This design was run with modified .lib files in place of the original ASAP7 PDK's. Gate delays, capacitances and power were changed (see the excerpt below), so these are not the results of the original ASAP7. The PDK's .lef, .gds and wire RC files are unchanged.

$ cat src/rtl/lc3b_pkg.sv
// Shared LC-3b widths, requester indices and the writeback payload type.
package lc3b_pkg;

  localparam int unsigned REG_ADDR_W = 3;
  localparam int unsigned NREG       = 8;
  localparam int unsigned DATA_W     = 16;

  localparam int unsigned WB_ALU = 0;
  localparam int unsigned WB_MEM = 1;

  typedef struct packed {
    logic [REG_ADDR_W-1:0] addr;
    logic [DATA_W-1:0]     data;
  } wb_req_t;

endpackage

$ cat src/rtl/regfile_wb_scheduler_rr_arbiter2.sv
// Two-way round-robin arbiter; last_grant advances only when a grant is issued.
module rr_arbiter2
  import lc3b_pkg::*;
(
  input  logic       clk,
  input  logic       reset,
  input  logic [1:0] req,
  output logic [1:0] gnt_c
);

  logic last_grant;

  // Grants are suppressed entirely while reset is held.
  always_comb begin
    gnt_c = 2'b00;
    if (!reset) begin
      if (req[WB_ALU] && req[WB_MEM]) begin
        if (last_grant) gnt_c[WB_ALU] = 1'b1;
        else            gnt_c[WB_MEM] = 1'b1;
      end else begin
        gnt_c = req;
      end
    end
  end

  always_ff @(posedge clk) begin
    if (reset) begin
      last_grant <= 1'b1;
    end else if (|gnt_c) begin
      last_grant <= gnt_c[WB_MEM];
    end
  end

endmodule

$ cat src/rtl/regfile_wb_scheduler.sv
// Register-file writeback scheduler: arbitration, write port register and
// pending-write scoreboard. Optional stall counter: REGFILE_WB_SCHED_STATS_EN.
module regfile_wb_scheduler
  import lc3b_pkg::*;
(
  input  logic                  clk,
  input  logic                  reset,
  input  logic                  wb0_valid,
  input  logic [REG_ADDR_W-1:0] wb0_addr,
  input  logic [DATA_W-1:0]     wb0_data,
  output logic                  wb0_ready,
  input  logic                  wb1_valid,
  input  logic [REG_ADDR_W-1:0] wb1_addr,
  input  logic [DATA_W-1:0]     wb1_data,
  output logic                  wb1_ready,
  output logic                  rf_write,
  output logic [REG_ADDR_W-1:0] rf_writeAdd,
  output logic [DATA_W-1:0]     rf_in,
  input  logic                  iss_valid,
  input  logic [REG_ADDR_W-1:0] iss_src1,
  input  logic                  iss_src1_en,
  input  logic [REG_ADDR_W-1:0] iss_src2,
  input  logic                  iss_src2_en,
  input  logic [REG_ADDR_W-1:0] iss_dest,
  input  logic                  iss_dest_en,
  output logic                  iss_stall,
  output logic [NREG-1:0]       pending,
  output logic                  sb_error,
  output logic [15:0]           stall_cnt
);

  logic [1:0]      gnt_c;
  logic            acc_c;
  wb_req_t         acc_req_c;
  logic            iss_fire_c;
  logic [NREG-1:0] pending_nxt_c;

  rr_arbiter2 u_arb (
    .clk   (clk),
    .reset (reset),
    .req   ({wb1_valid, wb0_valid}),
    .gnt_c (gnt_c)
  );

  assign wb0_ready = gnt_c[WB_ALU];
  assign wb1_ready = gnt_c[WB_MEM];
  assign acc_c     = |gnt_c;

  always_comb begin
    acc_req_c = '{addr: wb0_addr, data: wb0_data};
    if (gnt_c[WB_MEM]) acc_req_c = '{addr: wb1_addr, data: wb1_data};
  end

  // Source terms catch RAW; the dest term keeps one outstanding write per register.
  assign iss_stall = iss_valid &
                     ((iss_src1_en & pending[iss_src1]) |
                      (iss_src2_en & pending[iss_src2]) |
                      (iss_dest_en & pending[iss_dest]));
  assign iss_fire_c = iss_valid & ~iss_stall;

  // Clear applied before set so a same-edge set of the same register wins.
  always_comb begin
    pending_nxt_c = pending;
    if (acc_c) pending_nxt_c[acc_req_c.addr] = 1'b0;
    if (iss_fire_c && iss_dest_en) pending_nxt_c[iss_dest] = 1'b1;
  end

  always_ff @(posedge clk) begin
    if (reset) begin
      rf_write    <= 1'b0;
      rf_writeAdd <= '0;
      rf_in       <= '0;
      pending     <= '0;
      sb_error    <= 1'b0;
    end else begin
      rf_write <= acc_c;
      if (acc_c) begin
        rf_writeAdd <= acc_req_c.addr;
        rf_in       <= acc_req_c.data;
      end
      pending <= pending_nxt_c;
      if (acc_c && !pending[acc_req_c.addr]) sb_error <= 1'b1;
    end
  end

`ifdef REGFILE_WB_SCHED_STATS_EN
  // Saturating count of stalled decode cycles.
  always_ff @(posedge clk) begin
    if (reset) begin
      stall_cnt <= 16'h0000;
    end else if (iss_stall && (stall_cnt != 16'hFFFF)) begin
      stall_cnt <= stall_cnt + 16'd1;
    end
  end
`else
  assign stall_cnt = 16'h0000;
`endif

endmodule

$ cat config.mk
export PLATFORM = asap7
export DESIGN_NAME = regfile_wb_scheduler
export DESIGN_NICKNAME = d
export VERILOG_FILES = /design/src/rtl/lc3b_pkg.sv /design/src/rtl/regfile_wb_scheduler_rr_arbiter2.sv /design/src/rtl/regfile_wb_scheduler.sv
export SDC_FILE = /design/constraint.sdc
export NUM_CORES = 1
export LEC_CHECK = 0
export BUFFER_PORTS_ARGS = -buffer_cell BUFx2_ASAP7_75t_R
export CAP_MARGIN = 20
export CORE_AREA = 1 1 8.4 9.3
export CORNER = TC
export CTS_CLUSTER_SIZE = 24
export DETAILED_ROUTE_END_ITERATION = 10
export DIE_AREA = 0 0 9.4 10.3
export PLACE_DENSITY = 0.95
export REMOVE_ABC_BUFFERS = 1
export SKIP_LAST_GASP = 1
export SYNTH_ARGS = -nofsm -noshare
export SYNTH_HDL_FRONTEND = slang
export SYNTH_HIERARCHICAL = 1
export SYNTH_MINIMUM_KEEP_SIZE = 0
export SYNTH_SLANG_ARGS = --single-unit
export TC_NLDM_LIB_FILES = /design/modified/asap7sc7p5t_AO_RVT_TT_nldm_211120.lib /design/modified/asap7sc7p5t_INVBUF_RVT_TT_nldm_220122.lib /design/modified/asap7sc7p5t_OA_RVT_TT_nldm_211120.lib /design/modified/asap7sc7p5t_SIMPLE_RVT_TT_nldm_211120.lib /design/modified/asap7sc7p5t_SEQ_RVT_TT_nldm_220123.lib
$ cat constraint.sdc
# times in ps, capacitances in fF
create_clock -name clk -period 420 [get_ports clk]
set_input_delay 21 -clock clk [delete_from_list [all_inputs] [get_ports clk]]
set_output_delay 21 -clock clk [all_outputs]
set_load 5 [all_outputs]
$ cat asap7_excerpts/config.mk
# Excerpt of asap7/config.mk
# A value set with ?= is a default, which the design's own settings replace.
export DONT_USE_CELLS          = *x1p*_ASAP7* *xp*_ASAP7*
export DONT_USE_CELLS          += SDF* ICG*
export IO_PLACER_H             ?= M4
export IO_PLACER_V             ?= M5
export MIN_ROUTING_LAYER       ?= M2
export MIN_CLK_ROUTING_LAYER   ?= M4
export MAX_ROUTING_LAYER       ?= M7
$ cat asap7_excerpts/tech.lef
# Excerpt of asap7/lef/asap7_tech_1x_201209.lef
LAYER M2
  TYPE ROUTING ;
  DIRECTION HORIZONTAL ;
  WIDTH 0.018 ;
  PITCH 0.045 0.036 ;
END M2
LAYER M3
  TYPE ROUTING ;
  DIRECTION VERTICAL ;
  PITCH 0.036 ;
  WIDTH 0.018 ;
END M3
LAYER M4
  TYPE ROUTING ;
  DIRECTION HORIZONTAL ;
  PITCH 0.048 ;
  WIDTH 0.024 ;
END M4
LAYER M5
  TYPE ROUTING ;
  DIRECTION VERTICAL ;
  PITCH 0.048 ;
  WIDTH 0.024 ;
END M5
LAYER M6
  TYPE ROUTING ;
  DIRECTION HORIZONTAL ;
  PITCH 0.064 ;
  WIDTH 0.032 ;
END M6
LAYER M7
  TYPE ROUTING ;
  DIRECTION VERTICAL ;
  PITCH 0.064 ;
  WIDTH 0.032 ;
  TYPE ROUTING ;
  DIRECTION VERTICAL ;
END M7
# Excerpt of asap7/lef/asap7sc7p5t_28_R_1x_220121a.lef
SITE asap7sc7p5t
  CLASS CORE ;
  SIZE 0.054 BY 0.270 ;
END asap7sc7p5t
$ cat asap7_excerpts/setRC.tcl
# Excerpt of asap7/setRC.tcl
# Resistance in kohm and capacitance in fF, per um of wire. Final timing uses extracted values instead.
set_layer_rc -layer M2 -resistance 4.62311E-02 -capacitance 1.84542E-01
set_layer_rc -layer M3 -resistance 3.63251E-02 -capacitance 1.53955E-01
set_layer_rc -layer M4 -resistance 2.03083E-02 -capacitance 1.89434E-01
set_layer_rc -layer M5 -resistance 1.93005E-02 -capacitance 1.71593E-01
set_layer_rc -layer M6 -resistance 1.18619E-02 -capacitance 1.76146E-01
set_layer_rc -layer M7 -resistance 1.25311E-02 -capacitance 1.47030E-01
set_wire_rc -signal -resistance 3.23151E-02 -capacitance 1.73323E-01
set_wire_rc -clock -resistance 5.13971E-02 -capacitance 1.44549E-01
$ cat asap7_excerpts/modified/cells.lib
/* modified .lib (not the original values) */
/* Excerpt of the modified library that the flow read. It holds, for a selection of cell families,
   the type with the most total area after synthesis (run 1). Some cells of the worst setup path
   after synthesis (run 1) are included. Some of that path's arcs have their delay table, with only
   the index points near the path's slews and loads. Of an arc's conditions, only those that set its
   delay on the path are kept. Further tables are examples, with their first few index points only.
   All files have the units and conditions of the first. Everything else is left out. */
/* /design/modified/asap7sc7p5t_AO_RVT_TT_nldm_211120.lib (modified) */
library (asap7sc7p5t_AO_RVT_TT_nldm_211120) {
  delay_model : table_lookup;
  capacitive_load_unit (1,ff);
  leakage_power_unit : "1pW";
  time_unit : "1ps";
  voltage_unit : "1V";
  nom_voltage : 0.7;
  lu_table_template (delay_template_7x7_x1) {
    variable_1 : input_net_transition;
    variable_2 : total_output_net_capacitance;
  }
  cell (AO21x1_ASAP7_75t_R) {
    area : 0.08748;
    leakage_power () {
      value : 305.759;
    }
    pin (Y) {
      direction : output;
      function : "(A1 * A2) + (B)";
      timing () {
        related_pin : "B";
        timing_sense : positive_unate;
        timing_type : combinational;
        when : "(!A1 * A2)";
        cell_rise (delay_template_7x7_x1) {
          index_1 ("5, 10, 20");
          index_2 ("1.44, 2.88, 5.76, 11.52");
          values ( \
            "13.8056, 18.593, 27.9727, 46.6152", \
            "15.2563, 20.0552, 29.4437, 48.096", \
            "17.6981, 22.5068, 31.9156, 50.5797" \
          );
        }
      }
    }
    pin (A1) {
      direction : input;
      capacitance : 0.639429;
      rise_capacitance : 0.639429;
      fall_capacitance : 0.629601;
    }
    pin (A2) {
      direction : input;
      capacitance : 0.655523;
      rise_capacitance : 0.655523;
      fall_capacitance : 0.655051;
    }
    pin (B) {
      direction : input;
      capacitance : 0.656348;
      rise_capacitance : 0.649186;
      fall_capacitance : 0.656348;
    }
  }
}
/* /design/modified/asap7sc7p5t_INVBUF_RVT_TT_nldm_220122.lib (modified) */
library (asap7sc7p5t_INVBUF_RVT_TT_nldm_211120) {
  lu_table_template (delay_template_7x7_x1) {
    variable_1 : input_net_transition;
    variable_2 : total_output_net_capacitance;
  }
  cell (BUFx12f_ASAP7_75t_R) {
    area : 0.26244;
    pin (Y) {
      direction : output;
      function : "A";
      timing () {
        related_pin : "A";
        timing_sense : positive_unate;
        timing_type : combinational;
        cell_rise (delay_template_7x7_x1) {
          index_1 ("10, 20, 40, 80");
          index_2 ("5.76, 11.52");
          values ( \
            "10.1766, 11.7282", \
            "12.1164, 13.6606", \
            "15.0372, 16.6214", \
            "19.0517, 20.702" \
          );
        }
      }
    }
    pin (A) {
      direction : input;
      capacitance : 1.80402;
      rise_capacitance : 1.80402;
      fall_capacitance : 1.80289;
    }
  }
  cell (BUFx2_ASAP7_75t_R) {
    area : 0.0729;
    leakage_power () {
      value : 324.694;
    }
    pin (Y) {
      direction : output;
      function : "A";
    }
    pin (A) {
      direction : input;
      capacitance : 0.411395;
      rise_capacitance : 0.411395;
      fall_capacitance : 0.411357;
    }
  }
  cell (INVx1_ASAP7_75t_R) {
    area : 0.04374;
    leakage_power () {
      value : 106.922;
    }
    pin (Y) {
      direction : output;
      function : "!A";
    }
    pin (A) {
      direction : input;
      capacitance : 0.694319;
      rise_capacitance : 0.694319;
      fall_capacitance : 0.694005;
    }
  }
  cell (INVx2_ASAP7_75t_R) {
    area : 0.05832;
    pin (Y) {
      direction : output;
      function : "!A";
      timing () {
        related_pin : "A";
        timing_sense : negative_unate;
        timing_type : combinational;
        cell_fall (delay_template_7x7_x1) {
          index_1 ("20, 40, 80");
          index_2 ("1.44, 2.88");
          values ( \
            "10.3627, 14.0156", \
            "13.6078, 18.6567", \
            "17.7546, 24.7386" \
          );
        }
      }
    }
    pin (A) {
      direction : input;
      capacitance : 1.33595;
      rise_capacitance : 1.33595;
      fall_capacitance : 1.3346;
    }
  }
}
/* /design/modified/asap7sc7p5t_OA_RVT_TT_nldm_211120.lib (modified) */
library (asap7sc7p5t_OA_RVT_TT_nldm_211120) {
  lu_table_template (delay_template_7x7_x1) {
    variable_1 : input_net_transition;
    variable_2 : total_output_net_capacitance;
  }
  power_lut_template (power_template_7x7_x1) {
    variable_1 : input_transition_time;
    variable_2 : total_output_net_capacitance;
  }
  cell (OA211x2_ASAP7_75t_R) {
    area : 0.11664;
    leakage_power () {
      value : 315.308;
    }
    pin (Y) {
      direction : output;
      function : "(A1 * B * C) + (A2 * B * C)";
      timing () {
        related_pin : "B";
        timing_sense : positive_unate;
        timing_type : combinational;
        when : "(A1 * A2 * C)";
        cell_fall (delay_template_7x7_x1) {
          index_1 ("20, 40");
          index_2 ("1.44, 2.88");
          values ( \
            "40.5372, 44.6006", \
            "48.2051, 52.2148" \
          );
        }
      }
      internal_power () {
        related_pin : "C";
        when : "(!A1 * A2 * B)";
        rise_power (power_template_7x7_x1) {
          index_1 ("5, 10");
          index_2 ("1.44, 2.88, 5.76");
          values ( \
            "0.114944, 0.11872, 0.123544", \
            "0.11374, 0.117601, 0.122756" \
          );
        }
      }
    }
    pin (A1) {
      direction : input;
      capacitance : 0.483211;
      rise_capacitance : 0.478292;
      fall_capacitance : 0.483211;
    }
    pin (A2) {
      direction : input;
      capacitance : 0.511739;
      rise_capacitance : 0.511484;
      fall_capacitance : 0.511739;
    }
    pin (B) {
      direction : input;
      capacitance : 0.389874;
      rise_capacitance : 0.389874;
      fall_capacitance : 0.383674;
    }
    pin (C) {
      direction : input;
      capacitance : 0.400409;
      rise_capacitance : 0.400409;
      fall_capacitance : 0.391897;
    }
  }
}
/* /design/modified/asap7sc7p5t_SIMPLE_RVT_TT_nldm_211120.lib (modified) */
library (asap7sc7p5t_SIMPLE_RVT_TT_nldm_211120) {
  lu_table_template (delay_template_7x7_x1) {
    variable_1 : input_net_transition;
    variable_2 : total_output_net_capacitance;
  }
  power_lut_template (power_template_7x7_x1) {
    variable_1 : input_transition_time;
    variable_2 : total_output_net_capacitance;
  }
  cell (AND2x2_ASAP7_75t_R) {
    area : 0.08748;
    leakage_power () {
      value : 251.64;
    }
    pin (Y) {
      direction : output;
      function : "(A * B)";
    }
    pin (A) {
      direction : input;
      capacitance : 0.405994;
      rise_capacitance : 0.405994;
      fall_capacitance : 0.394887;
    }
    pin (B) {
      direction : input;
      capacitance : 0.44211;
      rise_capacitance : 0.441861;
      fall_capacitance : 0.44211;
    }
  }
  cell (AND3x2_ASAP7_75t_R) {
    area : 0.10206;
    pin (Y) {
      direction : output;
      function : "(A * B * C)";
      timing () {
        related_pin : "C";
        timing_sense : positive_unate;
        timing_type : combinational;
        cell_rise (delay_template_7x7_x1) {
          index_1 ("10, 20");
          index_2 ("5.76, 11.52");
          values ( \
            "32.5751, 42.4382", \
            "33.9858, 43.8417" \
          );
        }
      }
    }
    pin (A) {
      direction : input;
      capacitance : 0.495985;
      rise_capacitance : 0.494899;
      fall_capacitance : 0.495985;
    }
    pin (B) {
      direction : input;
      capacitance : 0.462676;
      rise_capacitance : 0.462676;
      fall_capacitance : 0.45307;
    }
    pin (C) {
      direction : input;
      capacitance : 0.490656;
      rise_capacitance : 0.490656;
      fall_capacitance : 0.480367;
    }
  }
  cell (NAND2x1_ASAP7_75t_R) {
    area : 0.08748;
    leakage_power () {
      value : 205.28;
    }
    pin (Y) {
      direction : output;
      function : "(!A) + (!B)";
      timing () {
        related_pin : "A";
        timing_sense : negative_unate;
        timing_type : combinational;
        cell_rise (delay_template_7x7_x1) {
          index_1 ("5, 10, 20, 40");
          index_2 ("0.72, 1.44");
          values ( \
            "9.54693, 12.274", \
            "11.1251, 13.9417", \
            "14.4906, 17.2541", \
            "19.625, 23.2947" \
          );
        }
      }
    }
    pin (A) {
      direction : input;
      capacitance : 1.12881;
      rise_capacitance : 1.12881;
      fall_capacitance : 1.08753;
    }
    pin (B) {
      direction : input;
      capacitance : 1.12898;
      rise_capacitance : 1.12728;
      fall_capacitance : 1.12898;
    }
  }
  cell (NOR2x1_ASAP7_75t_R) {
    area : 0.08748;
    leakage_power () {
      value : 128.018;
    }
    pin (Y) {
      direction : output;
      function : "(!A * !B)";
    }
    pin (A) {
      direction : input;
      capacitance : 1.06144;
      rise_capacitance : 1.02157;
      fall_capacitance : 1.06144;
    }
    pin (B) {
      direction : input;
      capacitance : 1.07821;
      rise_capacitance : 1.07821;
      fall_capacitance : 1.07559;
    }
  }
  cell (NOR2x2_ASAP7_75t_R) {
    area : 0.1458;
    pin (Y) {
      direction : output;
      function : "(!A * !B)";
      timing () {
        related_pin : "B";
        timing_sense : negative_unate;
        timing_type : combinational;
        cell_fall (delay_template_7x7_x1) {
          index_1 ("20, 40, 80");
          index_2 ("1.44, 2.88, 5.76");
          values ( \
            "11.6858, 14.7956, 19.8164", \
            "15.2639, 19.5441, 26.0794", \
            "20.1526, 25.8829, 34.931" \
          );
        }
      }
    }
    pin (A) {
      direction : input;
      capacitance : 2.04664;
      rise_capacitance : 1.9744;
      fall_capacitance : 2.04664;
    }
    pin (B) {
      direction : input;
      capacitance : 2.17388;
      rise_capacitance : 2.17388;
      fall_capacitance : 2.16613;
    }
  }
  cell (OR3x1_ASAP7_75t_R) {
    area : 0.08748;
    leakage_power () {
      value : 206.464;
    }
    pin (Y) {
      direction : output;
      function : "(A) + (B) + (C)";
      internal_power () {
        related_pin : "C";
        rise_power (power_template_7x7_x1) {
          index_1 ("5, 10");
          index_2 ("0.72, 1.44, 2.88");
          values ( \
            "0.0676189, 0.070448, 0.0728889", \
            "0.0651258, 0.0679023, 0.0707861" \
          );
        }
      }
    }
    pin (A) {
      direction : input;
      capacitance : 0.697981;
      rise_capacitance : 0.697981;
      fall_capacitance : 0.695506;
    }
    pin (B) {
      direction : input;
      capacitance : 0.652613;
      rise_capacitance : 0.639257;
      fall_capacitance : 0.652613;
    }
    pin (C) {
      direction : input;
      capacitance : 0.652951;
      rise_capacitance : 0.638348;
      fall_capacitance : 0.652951;
    }
  }
  cell (OR4x1_ASAP7_75t_R) {
    area : 0.10206;
    pin (Y) {
      direction : output;
      function : "(A) + (B) + (C) + (D)";
      timing () {
        related_pin : "D";
        timing_sense : positive_unate;
        timing_type : combinational;
        cell_fall (delay_template_7x7_x1) {
          index_1 ("10, 20");
          index_2 ("0.72, 1.44, 2.88");
          values ( \
            "41.4531, 45.9171, 53.1748", \
            "43.5039, 47.9909, 55.2478" \
          );
        }
      }
    }
    pin (A) {
      direction : input;
      capacitance : 0.703487;
      rise_capacitance : 0.703487;
      fall_capacitance : 0.699148;
    }
    pin (B) {
      direction : input;
      capacitance : 0.651189;
      rise_capacitance : 0.638467;
      fall_capacitance : 0.651189;
    }
    pin (C) {
      direction : input;
      capacitance : 0.646377;
      rise_capacitance : 0.633694;
      fall_capacitance : 0.646377;
    }
    pin (D) {
      direction : input;
      capacitance : 0.669334;
      rise_capacitance : 0.654655;
      fall_capacitance : 0.669334;
    }
  }
  cell (TIELOx1_ASAP7_75t_R) {
    area : 0.04374;
    leakage_power () {
      value : 4.17209;
    }
    pin (L) {
      direction : output;
      function : "0";
    }
  }
}
/* /design/modified/asap7sc7p5t_SEQ_RVT_TT_nldm_220123.lib (modified) */
library (asap7sc7p5t_SEQ_RVT_TT_nldm_220123) {
  lu_table_template (delay_template_7x7) {
    variable_1 : input_net_transition;
    variable_2 : total_output_net_capacitance;
  }
  power_lut_template (passive_power_template_7x1) {
    variable_1 : input_transition_time;
  }
  cell (DFFHQNx1_ASAP7_75t_R) {
    area : 0.2916;
    leakage_power () {
      value : 342.308;
    }
    pin (QN) {
      direction : output;
      function : "IQN";
      timing () {
        related_pin : "CLK";
        timing_sense : non_unate;
        timing_type : rising_edge;
        cell_rise (delay_template_7x7) {
          index_1 ("5, 10");
          index_2 ("0.72, 1.44, 2.88");
          values ( \
            "39.3839, 43.4771, 50.1437", \
            "40.8335, 44.9313, 51.5994" \
          );
        }
      }
    }
    pin (CLK) {
      direction : input;
      capacitance : 0.531704;
      rise_capacitance : 0.531403;
      fall_capacitance : 0.531704;
      internal_power () {
        when : "(!D * !QN)";
        fall_power (passive_power_template_7x1) {
          index_1 ("5, 10, 20");
          values ( \
            "0.59679, 0.593221, 0.587086" \
          );
        }
      }
    }
    pin (D) {
      direction : input;
      capacitance : 0.625881;
      rise_capacitance : 0.625881;
      fall_capacitance : 0.622391;
    }
    ff (IQN,IQNN) {
      clocked_on : "CLK";
      next_state : "!D";
    }
  }
}
# results with the modified .lib
# Cells and area after synthesis (run 1), for the excerpt's cell types

Instances and area:

| library cell     | number | total area (µm²) |
|---|---|---|
| DFFHQNx1         | 30     | 8.748 |
| OA211x2          | 26     | 3.033 |
| OR3x1            | 30     | 2.624 |
| AND2x2           | 22     | 1.925 |
| BUFx2            | 26     | 1.895 |
| NAND2x1          | 21     | 1.837 |
| NOR2x1           | 20     | 1.750 |
| INVx1            | 37     | 1.618 |
| OR4x1            | 11     | 1.123 |
| AO21x1           | 9      | 0.787 |
| BUFx12f          | 2      | 0.525 |
| INVx2            | 7      | 0.408 |
| NOR2x2           | 1      | 0.146 |
| AND3x2           | 1      | 0.102 |
| TIELOx1          | 1      | 0.044 |
| other types (16) | 42     | 4.636 |
| total            | 286    | 31.201 |

# Cell delays on the worst setup path before layout (run 1)

OpenSTA, ideal clock, no wires.

Kind: flip-flop to flip-flop
Clock arrival at the launching flip-flop: 0.0 ps

Arcs:

| library cell | timing arc | edge in and out | slew at the input (ps) | output load (fF) | arc delay (ps) |
|---|---|---|---|---|---|
| DFFHQNx1     | CLK -> QN  | rise -> rise    | 0.0                    | 2.46             | 46.8 |
| INVx2        | A -> Y     | rise -> fall    | 28.2                   | 1.57             | 12.1 |
| NAND2x1      | A -> Y     | fall -> rise    | 12.8                   | 1.13             | 13.7 |
| AND3x2       | C -> Y     | rise -> rise    | 16.1                   | 6.80             | 35.2 |
| BUFx12f      | A -> Y     | rise -> rise    | 30.0                   | 7.06             | 13.9 |
| AND2x2       | A -> Y     | rise -> rise    | 6.6                    | 0.65             | 14.4 |
| AO21x1       | B -> Y     | rise -> rise    | 6.8                    | 4.94             | 25.8 |
| NOR2x2       | B -> Y     | rise -> fall    | 38.3                   | 1.69             | 15.7 |
| OA211x2      | B -> Y     | fall -> fall    | 20.3                   | 0.67             | 38.5 |
| OR4x1        | D -> Y     | fall -> fall    | 13.1                   | 1.11             | 44.5 |
| AOI21x1      | A2 -> Y    | fall -> rise    | 19.4                   | 0.63             | 11.1 |

Data arrival time: 271.7 ps
Required time: 402.8 ps
Path slack: 131.1 ps

# results with the modified .lib
==> results of run 1 <==
## per-stage QoR
stage / hold slack, ps / total power [mW] / setup WS (ps) / std cells
2_1_floorplan: 16.47 / 0.1519 / 88.37 / 265
3_5_place_dp: 43.73 / 0.1699 / 75.28 / 412
5_1_grt: 12.12 / 0.2156 / 62.64 / 419
3_3_place_gp: 44.26 / 0.1691 / 80.12 / 412
6_report: 11.68 / 0.2095 / 73.82 / 419
4_1_cts: 11.69 / 0.2097 / 77.88 / 419
## kinds of logic after synthesis
kind of cell / share of synthesized area
buffers and inverters: 0.1724
flip-flops: 0.2804
AND/OR/NAND/NOR: 0.3439
AO/OA/AOI/OAI: 0.2019
other: 0.001402
## final cells by class
cell class | count | area (um^2) | share of cell area
Timing Repair Buffer | 87 | 6.357 | 0.1704
Tie cell | 16 | 0.6998 | 0.01876
Inverter | 45 | 2.114 | 0.05668
Clock buffer | 7 | 0.5978 | 0.01603
Tap cell | 60 | 1.750 | 0.04691
Multi-Input combinational cell | 174 | 17.03 | 0.4566
Sequential cell | 30 | 8.748 | 0.2346
## routing by layer
metal  vias up  GRT usage  share of wire
M1        1053          -              -
M2        1276     0.1691           0.32
M3         199     0.1527           0.44
M4          44    0.06760           0.18
M5           0    0.03648          0.054
M6           0          0              0
M7           -          0              0
## worst reg2reg max path, stage delays in order, from the launching register on
cell	delay (ps)
DFFHQNx1	52
INVx2	13
NAND2x1	16
AND3x2	59
INVx4	45
AO21x1	42
AND2x2	23
AO33x2	33
OR4x1	42
AOI21x1	12
## worst min path at each step
| stage | startpoint | end | cells past startpoint |
|---|---|---|---|
| floorplan | reset | sb_error$_SDFFE_PP0P_ | 1 |
| global placement | reset | sb_error$_SDFFE_PP0P_ | 2 |
| detailed placement | reset | sb_error$_SDFFE_PP0P_ | 2 |
| CTS | reset | sb_error$_SDFFE_PP0P_ | 2 |
| global route | reset | sb_error$_SDFFE_PP0P_ | 2 |
| finish | reset | sb_error$_SDFFE_PP0P_ | 2 |
## power by group through the flow
stage / sequential, mW / combinational, mW / clock, mW
after floorplan: 0.103 / 0.0489 / 0
after global routing: 0.101 / 0.0696 / 0.0448
final: 0.101 / 0.0665 / 0.0422
after detailed placement: 0.104 / 0.0664 / 0
after global placement: 0.104 / 0.0655 / 0
after CTS: 0.101 / 0.0665 / 0.0423
## cell usage in the layout, fill, tap and decap left out
master,n
OAI22x1,1
OR3x1,30
OAI21x1,9
AND3x1,2
AO21x2,1
DFFHQNx1,30
TIELOx1,16
AO33x2,1
BUFx5,2
NAND2x1,21
AOI211x1,1
AND3x2,1
AOI21x1,3
INVx4,1
BUFx2,91
AND4x1,3
INVx1,37
NOR2x1,20
NOR2x2,1
INVx2,7
NOR3x1,1
OA211x2,26
BUFx3,1
OR4x1,11
OR2x2,5
AO21x1,9
AND2x2,22
OA21x2,5
AND2x4,1
## flip-flops by register name, summed over array words and instances, names as in the netlist
register / cells
pending: 8
rf_write: 1
sb_error: 1
u_arb/last_grant: 1
rf_in: 16
rf_writeAdd: 3
==> flow_summary.json, run 1 <==
{
  "status": "completed",
  "slew-limit-headroom": 0.6483,
  "grt_pass1_wl_mm": 1.092,
  "vias_per_cell": 6.138,
  "postLayoutCoreUtil": 0.6270,
  "cts_buffer_depth": 2,
  "synth.avg_cell_area_um2": 0.1091,
  "min_period_ps": 346.2,
  "fin_setup_tns_ps": 0,
  "io_pins": 103,
  "cts_hold_buf": 0,
  "cpPeakStageDelay_ps": 59,
  "cts_setup_buffers": 0,
  "synth_area_leader_cell": "DFFHQNx1",
  "syn_inst": 286,
  "clkLatencyLatePin_ps": 28,
  "place_congestion": 0.5480,
  "yosysMostFrequentCell": "INVx1",
  "wl_m3_um": 294,
  "sequentialPowerShare": 0.481,
  "power.density_nw_per_um2": 5618,
  "max_freq_mhz": 2889,
  "min_path_type": "input pin to flop",
  "final_max_slew_viol_count": 0,
  "yosysWarningCount": 33,
  "die_w_um": 9.400,
  "synth_area_leaders": "DFFHQNx1 (28%), OA211x2 (9.7%), OR3x1 (8.4%)",
  "drc": 0,
  "arrival_ps": 364,
  "worst_setup_path_start_kind": "flop",
  "insertedDiodeCount": 0,
  "finalCritPeriodShare": 0.8242,
  "crit_path_end": "sb_error$_SDFFE_PP0P_",
  "crit_type": "flop to flop",
  "syn_to_final_growth_pct": 19.53,
  "rows": 30,
  "critPathCaptureType": "flop",
  "fin_nets": 414,
  "clock_power_share": 0.201,
  "cp.required_ps": 438,
  "wl_m2_um": 212,
  "rsz0062_at_grt": "no",
  "p_switching_mw": 0.07604,
  "worst_pin_slew_ps": 112.5,
  "htreeDepth": 2,
  "yosysUniqueCellTypes": 31,
  "cp_top_family": "simple AND/OR/NAND/NOR gates",
  "grt_usage": 0.08588,
  "r2r-start": "u_arb/last_grant$_SDFFE_PP1P_",
  "cts_tree": "done",
  "crit_cells": 9,
  "drtAntennaViolNets": 0,
  "grt_max_degree": 35,
  "die_h_um": 10.30,
  "yosys.area.top_type_share": 0.2804,
  "dieArea_um2": 96.82,
  "hold_viol": 0,
  "numCtsBuffers": 5,
  "power.internal_mw": 0.1334,
  "rr_worst_depth": 9,
  "grt-ovfl-total": 0,
  "p_sw_frac": 0.3629,
  "wl_um": 664,
  "skew_ps": 2.377,
  "wire_per_inst_um": 1.585,
  "start_util": 0.5245,
  "synth_common_cells": "INVx1 (37), DFFHQNx1 (30), OR3x1 (30), BUFx2 (26), OA211x2 (26)",
  "reg2reg_slack_ps": 74,
  "syn-cell-area_um2": 31.20,
  "cp_max_fo": 25,
  "post_cts_resized": 0,
  "seq_area_frac_synth": 0.2804,
  "finalSetupViolations": 0,
  "drt-initial-drc-count": 45,
  "core_um2": 59.49,
  "r2r-end": "sb_error$_SDFFE_PP0P_",
  "dr_total_vias": 2572,
  "synthArstFlopShare": 0,
  "first_pass_iters": 3,
  "cts.sinks": 30,
  "comb_power_share": 0.317,
  "ys_seq_elements": 30,
  "ir_drop_mv": 1.206,
  "numPortBuffers": 86,
  "fin_area_um2": 37.30,
  "leakagePower_nw": 64.88,
  "path_cells": "INVx2 -> NAND2x1 -> AND3x2 -> INVx4 -> AO21x1 -> AND2x2 -> AO33x2 -> OR4x1 -> AOI21x1",
  "dp_hpwl_um": 538.6,
  "route.m4.wl_um": 120,
  "crit_buf_inv": 2,
  "cp_slowest_cell": "AND3x2",
  "maxCapViolCount": 0,
  "dpl_cell_area_um2": 36.70,
  "drive_gt1_frac": 0.4596,
  "synthFlopType": "DFFHQNx1",
  "path_clk_slew_ps": 18,
  "first_global_vias": 2577,
  "fillerInstances": 301,
  "critical_path.startpoint": "u_arb/last_grant$_SDFFE_PP1P_",
  "cts-root-buf": "BUFx2"
}
No activity file was read; power rests on OpenSTA's default activity.
==> run 2, diff against run 1 <==
- CORE_AREA: 1 1 8.4 9.3 -> 1 1 9.1 10.1
- DIE_AREA: 0 0 9.4 10.3 -> 0 0 10.1 11.1
- PLACE_DENSITY: 0.95 -> 0.86
- clock period: 420 -> 290 ps (I/O delays scaled with it)
# results with the modified .lib
==> run 2 against run 1 <==
Net effect:
- combinational power up 49%
- sequential share of layout area down 0.90 points
- critical endpoint unchanged
- clock skew up 0.44 ps
- clock-buffer cell count up 1
- clock power up 100%
- register-to-register slack worse by 61 ps
- cell area up 4.0%
- critical path type unchanged
- largest cell class unchanged
==> flow_summary.json, run 2 (synthesis results as in run 1) <==
{
  "status": "completed",
  "vias_per_cell": 6.064,
  "leakagePower_nw": 69.61,
  "wl_m3_um": 314,
  "cp.required_ps": 307,
  "cts_buffer_depth": 2,
  "numCtsBuffers": 5,
  "rows": 33,
  "die_h_um": 11.10,
  "final_cell_mix": "BUFx2 (91), INVx1 (37), OR3x1 (30), DFFHQNx1 (30), OA211x2 (26)",
  "min_period_ps": 277.1,
  "power.density_nw_per_um2": 8497,
  "grt_pass1_wl_mm": 1.150,
  "fin_nets": 423,
  "hold_viol": 0,
  "stdcell_count": 435,
  "top_regs": "rf_in: 16 flops, pending: 8 flops, rf_writeAdd: 3 flops",
  "first_pass_iters": 4,
  "place_congestion": 0.5863,
  "min_path_type": "input pin to flop",
  "arrival_ps": 294,
  "cts_tree": "done",
  "cp_max_fo": 8,
  "layout_commonest_cell": "BUFx2",
  "dp_hpwl_um": 587.7,
  "hold_ws_ps": 9.495,
  "clkLatencyLatePin_ps": 28,
  "fillerInstances": 401,
  "core_um2": 71.69,
  "cpPeakStageDelay_ps": 52,
  "critPathMostFrequentCell": "NAND2x1",
  "slew-limit-headroom": 0.6663,
  "maxCapViolCount": 0,
  "largest_register_ffs": 16,
  "wire_per_inst_um": 1.637,
  "path_clk_slew_ps": 19,
  "final_max_slew_viol_count": 0,
  "die_w_um": 10.10,
  "reg2reg_slack_ps": 13,
  "place_ws_ps": 3.046,
  "grt-ovfl-total": 0,
  "path_cells": "INVx2 -> NAND2x1 -> AND3x4 -> BUFx3 -> NAND2x1 -> OA21x2 -> NAND2x1 -> AO33x2 -> OR4x1 -> AOI21x1",
  "top_layer": "M5",
  "worst_pin_slew_ps": 106.8,
  "drt-initial-drc-count": 41,
  "critPathCaptureType": "flop",
  "postLayoutCoreUtil": 0.5410,
  "io_pins": 103,
  "dr_total_vias": 2638,
  "cp_slowest_cell": "DFFHQNx1",
  "max_freq_mhz": 3609,
  "worst_setup_path_start_kind": "flop",
  "drive_gt1_frac": 0.4770,
  "dieArea_um2": 112.1,
  "drc": 0,
  "crit_type": "flop to flop",
  "first_global_vias": 2599,
  "finalWorstSetupSlack_ps": 12.93,
  "rsz0062_at_grt": "no",
  "regMostFlops": "rf_in",
  "finalSetupViolations": 0,
  "p_total_mw": 0.3295,
  "cts-root-buf": "BUFx2",
  "grt_max_degree": 29,
  "skew_ps": 2.817,
  "grt_usage": 0.07851,
  "cts.sinks": 30,
  "insertedDiodeCount": 0,
  "wl_m2_um": 237,
  "route.m4.wl_um": 130,
  "dp.cells": 427,
  "syn_to_final_growth_pct": 24.30,
  "numPortBuffers": 86,
  "wl_um": 712,
  "start_util": 0.4352,
  "ir_drop_mv": 1.882,
  "htreeDepth": 2,
  "finalCritPeriodShare": 0.9554,
  "drtAntennaViolNets": 0
}
## run 2: changes by cell type in the layout (fill, tap and decap cells not counted), sizes merged
cell,change
BUF,+10
## run 2: layout make-up
| class | count | area, um^2 | area share |
|---|---|---|---|
| multi-input cells | 174 | 17.15 | 0.4421 |
| flip-flops and latches | 30 | 8.748 | 0.2256 |
| well taps | 66 | 1.925 | 0.04962 |
| tie cells | 16 | 0.6998 | 0.01805 |
| clock buffers | 8 | 1.006 | 0.02594 |
| inverters | 45 | 2.114 | 0.05451 |
| repair buffers | 96 | 7.144 | 0.1842 |
## run 2: where the power goes
part | leakage (nW) | total (mW) | switching, mW | internal [mW]
sequential | 10.0 | 0.145 | 0.00680 | 0.139
combinational | 56.5 | 0.0994 | 0.0640 | 0.0354
clock | 3.13 | 0.0847 | 0.0449 | 0.0398
total | 69.6 | 0.330 | 0.116 | 0.214
## run 2: per-stage QoR
| stage | TNS, ps | area, um^2 |
|---|---|---|
| 6_report | 0 | 38.78 |
| 5_1_grt | 0 | 38.78 |
| 4_1_cts | 0 | 38.67 |
| 3_5_place_dp | 0 | 37.66 |
| 3_3_place_gp | 0 | 37.66 |
| 2_1_floorplan | -181.1 | 28.59 |
## run 2: timing repair
action | 4_1_cts | 5_1_grt
hold buffers | 0 | 0
setup buffers | 0 | 0
endpoints found under the hold margin | 0 | 0
endpoints found under the setup margin | 0 | 1
gates resized for setup | 0 | 2
## run 2: layer usage
layer	GRT usage	vias up
M5	0.02481	0
M3	0.1458	202
M4	0.06000	44
M1	-	1072
M2	0.1564	1320
M6	0	0
M7	0	-
## run 2: path summary, 6_finish.rpt
path / depth (start not counted) / to / from
setup / recovery: 10 / sb_error$_SDFFE_PP0P_ / u_arb/last_grant$_SDFFE_PP1P_
hold / removal: 3 / sb_error$_SDFFE_PP0P_ / reset
hold reg to reg: 1 / sb_error$_SDFFE_PP0P_ / sb_error$_SDFFE_PP0P_
setup reg to reg: 10 / sb_error$_SDFFE_PP0P_ / u_arb/last_grant$_SDFFE_PP1P_
## run 2: critical path, delay by kind of cell, from the launching register on
kind	cells	cell delay, ps
buffers and inverters	2	27
AO/OA/AOI/OAI	3	76
flip-flops	1	52
AND/OR/NAND/NOR	5	109
==> run 3, diff against run 2 <==
- SETUP_SLACK_MARGIN: not set -> 30.0
# results with the modified .lib
==> run 3 against run 2 <==
Net effect:
- via count rose by 2.7%
- final cell count grew 3.4%
- combinational power grew 5%
- sequential cell count unchanged
- global-route usage increased by 0.16 points
- sequential share of layout area is 0.88 points lower
- sequential power about the same
- critical path type unchanged
- critical endpoint unchanged
- largest cell class unchanged
==> flow_summary.json, run 3 (synthesis results as in run 1) <==
{
  "cts.sinks": 30,
  "reg2reg_slack_ps": 24,
  "grt-ovfl-total": 0,
  "crit_type": "flop to flop",
  "arrival_ps": 284,
  "r2r-start": "u_arb/last_grant$_SDFFE_PP1P_",
  "cp_max_fo": 5,
  "finalWorstSetupSlack_ps": 23.74,
  "p_total_mw": 0.3347,
  "hold_ws_ps": 9.696,
  "register_area_um2": 8.763,
  "dr_total_vias": 2709,
  "min_path_type": "input pin to flop",
  "rsz0062_at_grt": "yes",
  "r2r-end": "sb_error$_SDFFE_PP0P_",
  "io_pins": 103,
  "dpl_cell_area_um2": 37.66,
  "die_w_um": 10.10,
  "cp.required_ps": 308,
  "critPathCaptureType": "flop",
  "grt_max_degree": 29,
  "rows": 33,
  "insertedDiodeCount": 0,
  "die_h_um": 11.10,
  "vias_per_cell": 6.020,
  "cts-root-buf": "BUFx2",
  "status": "completed",
  "first_pass_iters": 4,
  "cts_tree": "done",
  "finalSetupViolations": 0,
  "fin_area_um2": 40.42,
  "hold_end": "sb_error$_SDFFE_PP0P_",
  "worst_pin_slew_ps": 106.6,
  "final_max_slew_viol_count": 0,
  "numPortBuffers": 86,
  "clkLatencyLatePin_ps": 29,
  "largest_register_ffs": 16,
  "dieArea_um2": 112.1,
  "syn_to_final_growth_pct": 29.53,
  "wire_per_inst_um": 1.658,
  "dp_hpwl_um": 587.7,
  "maxCapViolCount": 0,
  "numCtsBuffers": 5,
  "hold_path_depth": 3,
  "finalCritPeriodShare": 0.9181,
  "postLayoutCoreUtil": 0.5638,
  "regMostFlops": "rf_in",
  "power.density_nw_per_um2": 8281,
  "drc": 0,
  "skew_ps": 3.109,
  "place_congestion": 0.5863,
  "path_clk_slew_ps": 20,
  "fin_nets": 438,
  "start_util": 0.4352,
  "grt_pass1_wl_mm": 1.173,
  "drtAntennaViolNets": 0,
  "hold_viol": 0,
  "rr_worst_depth": 10,
  "wl_um": 746,
  "slew-limit-headroom": 0.6669,
  "cts_buffer_depth": 2,
  "max_freq_mhz": 3756,
  "drive_gt1_frac": 0.5026,
  "place_ws_ps": 3.046,
  "min_period_ps": 266.3,
  "critical_path.startpoint": "u_arb/last_grant$_SDFFE_PP1P_",
  "grt_usage": 0.08011,
  "htreeDepth": 2,
  "final_cell_mix": "BUFx2 (90), INVx1 (37), OR3x1 (30)",
  "multi_input_area_um2": 17.26,
  "top_regs": "rf_in: 16 flops, pending: 8 flops, rf_writeAdd: 3 flops",
  "core_um2": 71.69,
  "layout_commonest_cell": "BUFx2",
  "worst_setup_path_start_kind": "flop",
  "fillerInstances": 398,
  "leakagePower_nw": 76.97,
  "first_global_vias": 2657,
  "ir_drop_mv": 1.920,
  "drt-initial-drc-count": 43,
  "worstHoldStart": "reset"
}
-- run 3: cell count changes in the layout (fill, tap and decap cells not counted) --
cell and change:
BUFx3 +13, BUFx6f +3, AND2x2 -1, AND2x4 +1, BUFx2 -1, DFFHQNx1 -1, DFFHQNx2 +1, NAND2x1 -1
NAND2x2 +1
-- run 3: timing repair --
| item | in CTS | in global routing |
|---|---|---|
| setup buffers | 8 | 7 |
| hold buffers | 0 | 0 |
| setup endpoints to repair | 3 | 2 |
| resized for setup | 4 | 4 |
| hold endpoints to repair | 0 | 0 |
| pin swaps | 4 | 13 |
-- run 3: stage by stage --
stage | setup TNS (ps) | std cells
4_1_cts | 0 | 443
2_1_floorplan | -181.1 | 265
3_3_place_gp | 0 | 427
5_1_grt | 0 | 450
3_5_place_dp | 0 | 427
6_report | 0 | 450
-- run 3: worst max-delay path, stage by stage, from the launching register on --
cell	delay, ps
DFFHQNx1	50
INVx2	14
NAND2x1	12
AND3x4	25
BUFx6f	10
AND2x4	14
AO21x2	26
AND2x2	18
AO33x2	30
OR4x1	42
AOI21x1	11
-- run 3: worst max-delay path by stage --
stage | endpoint | slack (ps) | cells past startpoint
after floorplan | pending[4]$_SDFF_PP0_ | -42 | 7
after global placement | sb_error$_SDFFE_PP0P_ | 5 | 9
after detailed placement | sb_error$_SDFFE_PP0P_ | 3 | 9
after CTS | iss_stall | 30 | 7
after global routing | sb_error$_SDFFE_PP0P_ | 20 | 10
final | sb_error$_SDFFE_PP0P_ | 24 | 10
-- run 3: per-layer routing --
metal  GRT usage  vias to the layer above  wire, um
M4       0.06074                       34       128
M7             0                        -         0
M1             -                     1102         -
M5       0.02481                        0        27
M6             0                        0         0
M3        0.1497                      204       343
M2        0.1594                     1369       247
-- run 3: final cells by class --
type	count	area share
Timing Repair Buffer	111	0.2139
Inverter	45	0.05231
Clock buffer	8	0.02489
Tie cell	16	0.01732
Sequential cell	30	0.2168
Multi-Input combinational cell	174	0.4271
Tap cell	66	0.04762
-- run 3: report_power, final --
group | internal (mW) | switching (mW)
clock network | 0.0398 | 0.0455
registers | 0.139 | 0.00642
logic | 0.0383 | 0.0659
total | 0.217 | 0.118
